[config.mk]
export PLATFORM = ihp-sg13g2
export DESIGN_NAME = mem_bridge
export DESIGN_NICKNAME = d
export VERILOG_FILES = /design/src/rtl/pillar_mem_pkg.sv /design/src/rtl/mem_lane_align.sv /design/src/rtl/mem_bridge.sv
export SDC_FILE = /design/constraint.sdc
export NUM_CORES = 1
export LEC_CHECK = 0
export BUFFER_PORTS_ARGS = -buffer_cell sg13g2_buf_2
export CAP_MARGIN = 15
export CORE_AREA = 25 25 197 200
export CTS_CLUSTER_DIAMETER = 80
export DETAILED_ROUTE_END_ITERATION = 8
export DIE_AREA = 0 0 222 225
export GPL_TIMING_DRIVEN = 0
export SLEW_MARGIN = 20
export SYNTH_ARGS = -nofsm -noshare
export SYNTH_HDL_FRONTEND = slang
export SYNTH_SLANG_ARGS = --single-unit
[constraint.sdc]
create_clock -name clk -period 2.84 [get_ports clk]
set_input_delay 0.142 -clock clk [delete_from_list [all_inputs] [get_ports clk]]
set_output_delay 0.142 -clock clk [all_outputs]
set_load 0.01 [all_outputs]
[src/rtl/pillar_mem_pkg.sv]
// pillar_mem_pkg: shared encodings for the memory bridge and its lane aligner
package pillar_mem_pkg;
  localparam logic [1:0] SZ_BYTE = 2'b00;
  localparam logic [1:0] SZ_HALF = 2'b01;
  localparam logic [1:0] SZ_WORD = 2'b10;
  localparam int MB_TO_W = 8;
  typedef enum logic [2:0] {ST_IDLE, ST_ADDR, ST_DATA, ST_DONE, ST_ERR} mb_state_t;
  function automatic logic mb_bad_access(input logic [1:0] size, input logic [1:0] addr_lo);
    return (size == 2'b11) || (size == SZ_HALF && addr_lo[0]) || (size == SZ_WORD && addr_lo != 2'b00);
  endfunction
endpackage

[src/rtl/mem_lane_align.sv]
// mem_lane_align: byte enables, store lane replication and load lane extraction/extension
module mem_lane_align
  import pillar_mem_pkg::*;
(
  input  logic [1:0]  size_i,
  input  logic [1:0]  off_i,
  input  logic        sext_i,
  input  logic [31:0] wdata_i,
  input  logic [31:0] rdata_i,
  output logic [3:0]  be_o,
  output logic [31:0] wdata_o,
  output logic [31:0] rdata_o
);
  logic [15:0] w_shift;
  always_comb begin
    w_shift = 16'(rdata_i >> {off_i, 3'b000});
    be_o    = size_i == SZ_BYTE ? 4'b0001 << off_i :
              size_i == SZ_HALF ? 4'b0011 << off_i :
              size_i == SZ_WORD ? 4'b1111 : 4'b0000;
    wdata_o = size_i == SZ_BYTE ? {4{wdata_i[7:0]}} :
              size_i == SZ_HALF ? {2{wdata_i[15:0]}} : wdata_i;
    rdata_o = size_i == SZ_BYTE ? {{24{sext_i & w_shift[7]}}, w_shift[7:0]} :
              size_i == SZ_HALF ? {{16{sext_i & w_shift[15]}}, w_shift[15:0]} : rdata_i;
  end
endmodule

[src/rtl/mem_bridge.sv]
// mem_bridge: one-at-a-time load/store bridge from the memory stage to a handshaked bus
module mem_bridge
  import pillar_mem_pkg::*;
#(
  parameter int TIMEOUT = 255
) (
  input  logic        clk,
  input  logic        reset,
  input  logic        req_i,
  input  logic        we_i,
  input  logic [1:0]  size_i,
  input  logic        sext_i,
  input  logic [31:0] addr_i,
  input  logic [31:0] wdata_i,
  output logic [31:0] rdata_o,
  output logic        done_o,
  output logic        err_o,
  output logic        stall_o,
  output logic        bus_valid_o,
  input  logic        bus_ready_i,
  output logic        bus_we_o,
  output logic [31:0] bus_addr_o,
  output logic [3:0]  bus_be_o,
  output logic [31:0] bus_wdata_o,
  input  logic        bus_rvalid_i,
  input  logic [31:0] bus_rdata_i
);
  mb_state_t          r_state, w_next;
  logic               r_we, r_sext, w_timeout;
  logic [1:0]         r_size;
  logic [31:0]        r_addr, r_wdata, r_rdata, w_wdata, w_rdata;
  logic [3:0]         w_be;
  logic [MB_TO_W-1:0] r_cnt;
  mem_lane_align u_align (
    .size_i  (r_size),
    .off_i   (r_addr[1:0]),
    .sext_i  (r_sext),
    .wdata_i (r_wdata),
    .rdata_i (bus_rdata_i),
    .be_o    (w_be),
    .wdata_o (w_wdata),
    .rdata_o (w_rdata)
  );
  always_comb begin
    w_next      = r_state;
    w_timeout   = r_cnt == MB_TO_W'(TIMEOUT - 1);
    unique case (r_state)
      ST_IDLE: if (req_i) w_next = mb_bad_access(size_i, addr_i[1:0]) ? ST_ERR : ST_ADDR;
      ST_ADDR: w_next = bus_ready_i ? (r_we ? ST_DONE : ST_DATA) : w_timeout ? ST_ERR : ST_ADDR;
      ST_DATA: w_next = bus_rvalid_i ? ST_DONE : w_timeout ? ST_ERR : ST_DATA;
      default: w_next = ST_IDLE;
    endcase
    bus_valid_o = r_state == ST_ADDR;
    bus_we_o    = bus_valid_o & r_we;
    bus_addr_o  = bus_valid_o ? {r_addr[31:2], 2'b00} : '0;
    bus_be_o    = bus_valid_o ? w_be : '0;
    bus_wdata_o = bus_valid_o ? w_wdata : '0;
    done_o      = r_state == ST_DONE;
    err_o       = r_state == ST_ERR;
    rdata_o     = err_o ? '0 : r_rdata;
    stall_o     = bus_valid_o | (r_state == ST_DATA) | (r_state == ST_IDLE & req_i);
  end
  always_ff @(posedge clk) begin
    if (!reset) begin
      r_state <= ST_IDLE;
      r_cnt   <= '0;
      r_rdata <= '0;
      r_we    <= 1'b0;
      r_size  <= '0;
      r_sext  <= 1'b0;
      r_addr  <= '0;
      r_wdata <= '0;
    end else begin
      r_state <= w_next;
      // counts only while waiting in the same bus phase; any phase change restarts it
      r_cnt   <= (w_next == r_state && (r_state == ST_ADDR || r_state == ST_DATA)) ? r_cnt + 1'b1 : '0;
      if (r_state == ST_IDLE && req_i) {r_we, r_size, r_sext, r_addr, r_wdata} <= {we_i, size_i, sext_i, addr_i, wdata_i};
      if (r_state == ST_DATA && bus_rvalid_i) r_rdata <= w_rdata;
    end
  end
endmodule

==> results of run 1 <==
-- sequential cells by signal, indices dropped and copies added (netlist names) --
register,count
r_rdata,32
r_we,1
r_state,3
r_size,2
r_addr,32
r_cnt,8
r_sext,1
r_wdata,32
-- routing by layer --
layer   part of all wire (%)  routed length [um]
Metal3                    50               15800
Metal5                     0                   0
Metal4                   1.1                 356
Metal2                    49               15600
-- worst reg2reg max path: cells and delay by family, from the launching register on --
| kind | cells | stage delay [ns] |
|---|---|---|
| buffers and inverters | 5 | 0.80 |
| flip-flops | 1 | 0.17 |
| multiplexers | 1 | 0.22 |
| AND/OR/NAND/NOR | 3 | 0.34 |
-- final cells by class --
cell class,count,area share [%]
buffer,64,4.08
clock buffer,17,4.85
clock inverter,1,0.0352
inverter,9,0.340
multi-input combinational,530,35.8
sequential,111,35.2
tie,113,5.31
timing repair buffer,256,14.4
-- path summary, 6_finish.rpt --
path | from | end | cells after the start | slack [ns]
hold / removal | bus_rdata_i[30] | r_rdata[30]$_SDFFE_PN0P_ | 3 | 0.04
setup / recovery | r_size[0]$_SDFFE_PN0P_ | bus_wdata_o[26] | 8 | 1.09
setup reg to reg | r_state[0]$_SDFF_PN0_ | r_wdata[31]$_SDFFE_PN0P_ | 9 | 1.19
hold reg to reg | r_rdata[7]$_SDFFE_PN0P_ | r_rdata[7]$_SDFFE_PN0P_ | 2 | 0.32
-- layout by cell type, fill, tap and decap left out, drive strengths merged --
cell,Yosys,layout
o21ai,46,46
a221oi,2,2
and2,148,148
a21oi,76,76
nor2b,8,8
buf,64,337
a21o,1,1
nor2,35,35
and3,3,3
xnor2,1,1
nor3,5,5
mux2,84,84
tiehi,1,111
inv,9,10
nor4,2,2
or2,4,4
dfrbpq,111,111
xor2,6,6
nand4,3,3
a22oi,17,17
tielo,1,2
nand3,7,7
nand2,75,75
nand2b,6,6
and4,1,1
-- power by group --
part           switching, W  internal (W)
registers         0.0000358       0.00222
logic              0.000258      0.000262
clock network      0.000447      0.000845
total              0.000741       0.00333
-- cells by family after synthesis --
| logic type | count (synthesis) | share of synthesized area, % |
|---|---|---|
| other | 2 | 0.124 |
| XOR/XNOR | 7 | 0.871 |
| buffers and inverters | 73 | 5.86 |
| AO/OA/AOI/OAI | 142 | 11.5 |
| multiplexers | 84 | 13.1 |
| flip-flops | 111 | 46.6 |
| AND/OR/NAND/NOR | 297 | 22.0 |
-- metrics by stage --
step,utilization (%),worst slack (ns),std cells
finish,53.0,1.09,1101
floorplan,-,1.82,827
global route,53.0,0.954,1101
global placement,49.2,1.63,1033
detailed placement,50.4,1.18,1082
CTS,53.0,1.06,1100
==> flow_summary.yaml, run 1 <==
critical_path:
  cp.required_ns: 2.70
  critPathBufInv: 5
  cp.arrival_ns: 1.61
  crit_top_cell: "buf_1"
  worst-setup-path-type: "reg -> out"
  worstPathMaxFanout: 8
  crit_path_max_incr_delay_ns: 0.21
  cp_slowest_cell: "buf_1"
  crit_path_end_kind: "primary output"
  cp-start-kind: "flip-flop"
  crit_family: "buffers and inverters"
  cp_cell_sequence: "buf_2 > buf_1 > buf_1 > buf_1 > mux2_1 > nand2_1 > a21oi_1 > buf_2"
sta:
  worst_pin_slew_ns: 0.258
  timing.hold.ws_ns: 0.0399
  setup_viol: 0
  relSlewSlack_pct: 89.7
  skew_ns: 0.00596
  drv_fanout: 1
  setup_tns_ns: 0
  period_share_pct: 61.5
  max_freq_ghz: 0.572
  finalMaxSlewViolations: 0
  finalHoldViolations: 0
  grt_setup_unrepaired: "no"
  period_minus_slack_ns: 1.75
synth:
  yosysWarnings: 1
  netlist_top_cells_area: "dfrbpq_1, mux2_1, and2_1"
  ys.flop_type: "dfrbpq_1"
  synth_seq_cells: 111
  yosysMostFrequentCell: "and2_1"
  ys_types: 34
  synth_cells: 716
  yosysTopAreaCell: "dfrbpq_1"
  syn_area_sq_um: 11700
  yosysSeqAreaShare_pct: 46.6
  avgSynthCellArea_sq_um: 16.3
  yosys-top-cells-count: "and2_1, dfrbpq_1, mux2_1, a21oi_1, nand2_1"
  yosysTopAreaCellShare_pct: 46.6
placement:
  dp_hpwl_um: 26600
  placed_cell_area_sq_um: 14700
  numPortBuffers: 206
  gp_congestion: 0.589
floorplan:
  core_area_sq_um: 29100
  die_x_um: 222
  boundaryPins: 210
  die_area_sq_um: 50000
  nWellTaps: 0
  fp-row-count: 45
  initial_utilization_pct: 40.0
  dieHeight_um: 225
cts:
  clk_pin_slew_ns: 0.03
  root_buffer: "buf_8"
  cts.sinks: 111
  cts_resized: 0
  cts.htree.levels: 4
  postCtsHoldBufs: 0
  clk_latency_ns: 0.30
  tritoncts: "built"
  clk_path_buf_depth: 2
  numCtsBuffers: 17
  cts_setup_buffers: 0
flow_run:
  cap_violations: 0
global_route:
  grt.overflow.total: 0
  grt_pass1_wl_um: 46000
  use_metal4_pct: 0.0869
  use_metal2_pct: 18.9
  grt_pass1_vias: 6134
  top_usage_layer: "Metal2"
  gr-usage-metal3_pct: 14.9
  grt_start_max_net_pins: 17
  grt_usage_pct: 8.39
  antenna_found_initial: 0
layout:
  nFillCells: 1711
  regArea_sq_um: 5440
  fin_nets: 1207
  postLayoutCellArea_sq_um: 15500
  layout-drive-gt1-share_pct: 23.9
  synthToLayoutAreaGrowth_pct: 32.5
  multiInputGateArea_sq_um: 5530
  diodes: 0
pwr:
  finalPower_w: 0.00407
  power_leakage_nw: 937
  irDropWorstVdd_v: 0.00462
  power.density_nw_per_um2: 264
drt:
  routed_via_density: 5.25
  route.vias.total: 5781
  avgRoutedWirePerCell_um: 28.9
  drt_iter0_markers: 253
  finalWirelength_um: 31800
  first_pass_iters: 4
  detail_route.drc_violations: 0
  ant_nets: 0
worst_hold_path:
  hold_path.class: "in -> reg"
status:
  violations: "fanout limit"
  status: "finished, violations left"
No activity file was read; power rests on OpenSTA's default activity.
==> run 2, diff against run 1 <==
clock period = 1.8 ns   (was 2.84 ns; I/O delays follow)
==> run 2 against run 1 <==
Compared with the run above: the run still ends with fanout limit unresolved; critical endpoint is now bus_be_o[2]; clock power increased by 58%; core utilization increased by 1.2 points; non-clock buffer count increased by 22; die area unchanged; largest power group unchanged; worst setup slack got worse by 0.99 ns; routed wire length increased by 1.3%.
==> flow_summary.yaml, run 2 (synthesis gave the netlist of run 1 again) <==
cts:
  cts_setup_buffers: 0
  clk_latency_ns: 0.30
  clk_path_buf_depth: 2
  cts.sinks: 111
  root_buffer: "buf_8"
  clk_pin_slew_ns: 0.03
  cts.htree.levels: 4
  numCtsBuffers: 17
  tritoncts: "built"
critical_path:
  cp_slowest_cell: "buf_1"
  worst-setup-path-type: "reg -> out"
  critPathBufInv: 6
  cp.required_ns: 1.71
  crit_family: "buffers and inverters"
  worstPathMaxFanout: 8
  cp_cell_sequence: "buf_8 > buf_2 > buf_1 > nor2b_1 > buf_2 > buf_1 > a21oi_1 > a21oi_1 > buf_2"
  crit_path_end_kind: "primary output"
  cp-start-kind: "flip-flop"
  crit_top_cell: "buf_2"
  cp.arrival_ns: 1.61
  crit_path_max_incr_delay_ns: 0.22
floorplan:
  initial_utilization_pct: 40.0
  boundaryPins: 210
  die_x_um: 222
  fp-row-count: 45
  dieHeight_um: 225
  core_area_sq_um: 29100
  die_area_sq_um: 50000
  nWellTaps: 0
pwr:
  power_leakage_nw: 925
  irDropWorstVdd_v: 0.00730
  power.density_nw_per_um2: 408
drt:
  drt_iter0_markers: 222
  finalWirelength_um: 32200
  routed_via_density: 5.24
  detail_route.drc_violations: 0
  avgRoutedWirePerCell_um: 28.7
  ant_nets: 0
  first_pass_iters: 4
  route.vias.total: 5888
sta:
  drv_fanout: 1
  period_minus_slack_ns: 1.70
  setup_viol: 0
  finalMaxSlewViolations: 0
  relSlewSlack_pct: 89.7
  grt_setup_unrepaired: "no"
  worst_pin_slew_ns: 0.258
  setup_tns_ns: 0
  max_freq_ghz: 0.590
  skew_ns: 0.00591
  finalHoldViolations: 0
  period_share_pct: 94.2
placement:
  numPortBuffers: 206
  gp_congestion: 0.589
  dp_hpwl_um: 26600
  placedCellCount: 1082
global_route:
  antenna_found_initial: 0
  grt_pass1_wl_um: 46800
  grt_usage_pct: 8.52
  grt_start_max_net_pins: 17
  grt_pass1_vias: 6240
  grt.overflow.total: 0
layout:
  diodes: 0
  multiInputGateArea_sq_um: 5530
  post-route-util_pct: 54.3
  nFillCells: 1673
  fin_cells: 1123
  regArea_sq_um: 5440
  synthToLayoutAreaGrowth_pct: 35.6
  final_cell_mix: "buf_2, and2_1, dfrbpq_1, tiehi, mux2_1"
  layout-drive-gt1-share_pct: 23.5
  layout_commonest_cell: "buf_2"
  fin_nets: 1229
  reg_top3: "r_addr x32, r_rdata x32, r_wdata x32"
status:
  status: "finished, violations left"
  violations: "fanout limit"
flow_run:
  cap_violations: 0
worst_hold_path:
  hold_path.class: "in -> reg"
run 2: cell count changes in the layout (fill, tap and decap cells not counted), sizes merged:
cell,change
dlygate4sd3,+22
run 2: stage by stage:
stage / setup slack [ns] / hold WS [ns] / total power (W) / cell area, sq um
floorplan: 0.776 / 0.196 / 0.00411 / 12500
global placement: 0.613 / 0.282 / 0.00436 / 14300
detailed placement: 0.141 / 0.290 / 0.00441 / 14700
CTS: 0.0729 / 0.00458 / 0.00649 / 15800
global route: 0.00511 / 0.00535 / 0.00667 / 15800
finish: 0.104 / 0.0235 / 0.00646 / 15800
run 2: per-layer routing:
layer | vias to the layer above | wire length, um | track usage, %
Metal5 | - | 7 | 0
Metal4 | 2 | 471 | 0.0869
Metal3 | 97 | 15900 | 15.1
Metal2 | 2604 | 15800 | 19.3
Metal1 | 3185 | - | -
run 2: worst paths after layout:
| check | start | end | slack, ns | cells after the start |
|---|---|---|---|---|
| hold reg to reg | r_rdata[7]$_SDFFE_PN0P_ | r_rdata[7]$_SDFFE_PN0P_ | 0.32 | 2 |
| hold / removal | bus_rdata_i[14] | r_rdata[14]$_SDFFE_PN0P_ | 0.02 | 3 |
| setup / recovery | r_addr[1]$_SDFFE_PN0P_ | bus_be_o[2] | 0.10 | 9 |
| setup reg to reg | r_state[0]$_SDFF_PN0_ | r_wdata[31]$_SDFFE_PN0P_ | 0.15 | 9 |
run 2: area by class of cell:
class	instances	area share, %
inverters	9	0.333
plain buffers	64	3.99
clock buffers	17	4.74
flip-flops and latches	111	34.4
repair buffers	278	16.4
clock inverters	1	0.0344
tie cells	113	5.18
multi-input cells	530	35.0
run 2: worst register-to-register path, delay by kind of cell, from the launching register on:
kind,cells,stage delay (ns)
buffers and inverters,5,0.81
and+or+nand+nor,3,0.34
muxes,1,0.22
DFF,1,0.17
run 2: what timing repair did:
| item | in CTS | in global routing |
|---|---|---|
| hold buffers | 22 | 0 |
| gates resized for setup | 0 | 1 |
| setup endpoints to repair | 0 | 5 |
| hold endpoints to repair | 22 | 0 |
run 2: report_power, final:
part           internal [W]  switching [W]
Sequential          0.00351      0.0000566
Clock               0.00133       0.000706
Combinational      0.000439       0.000413
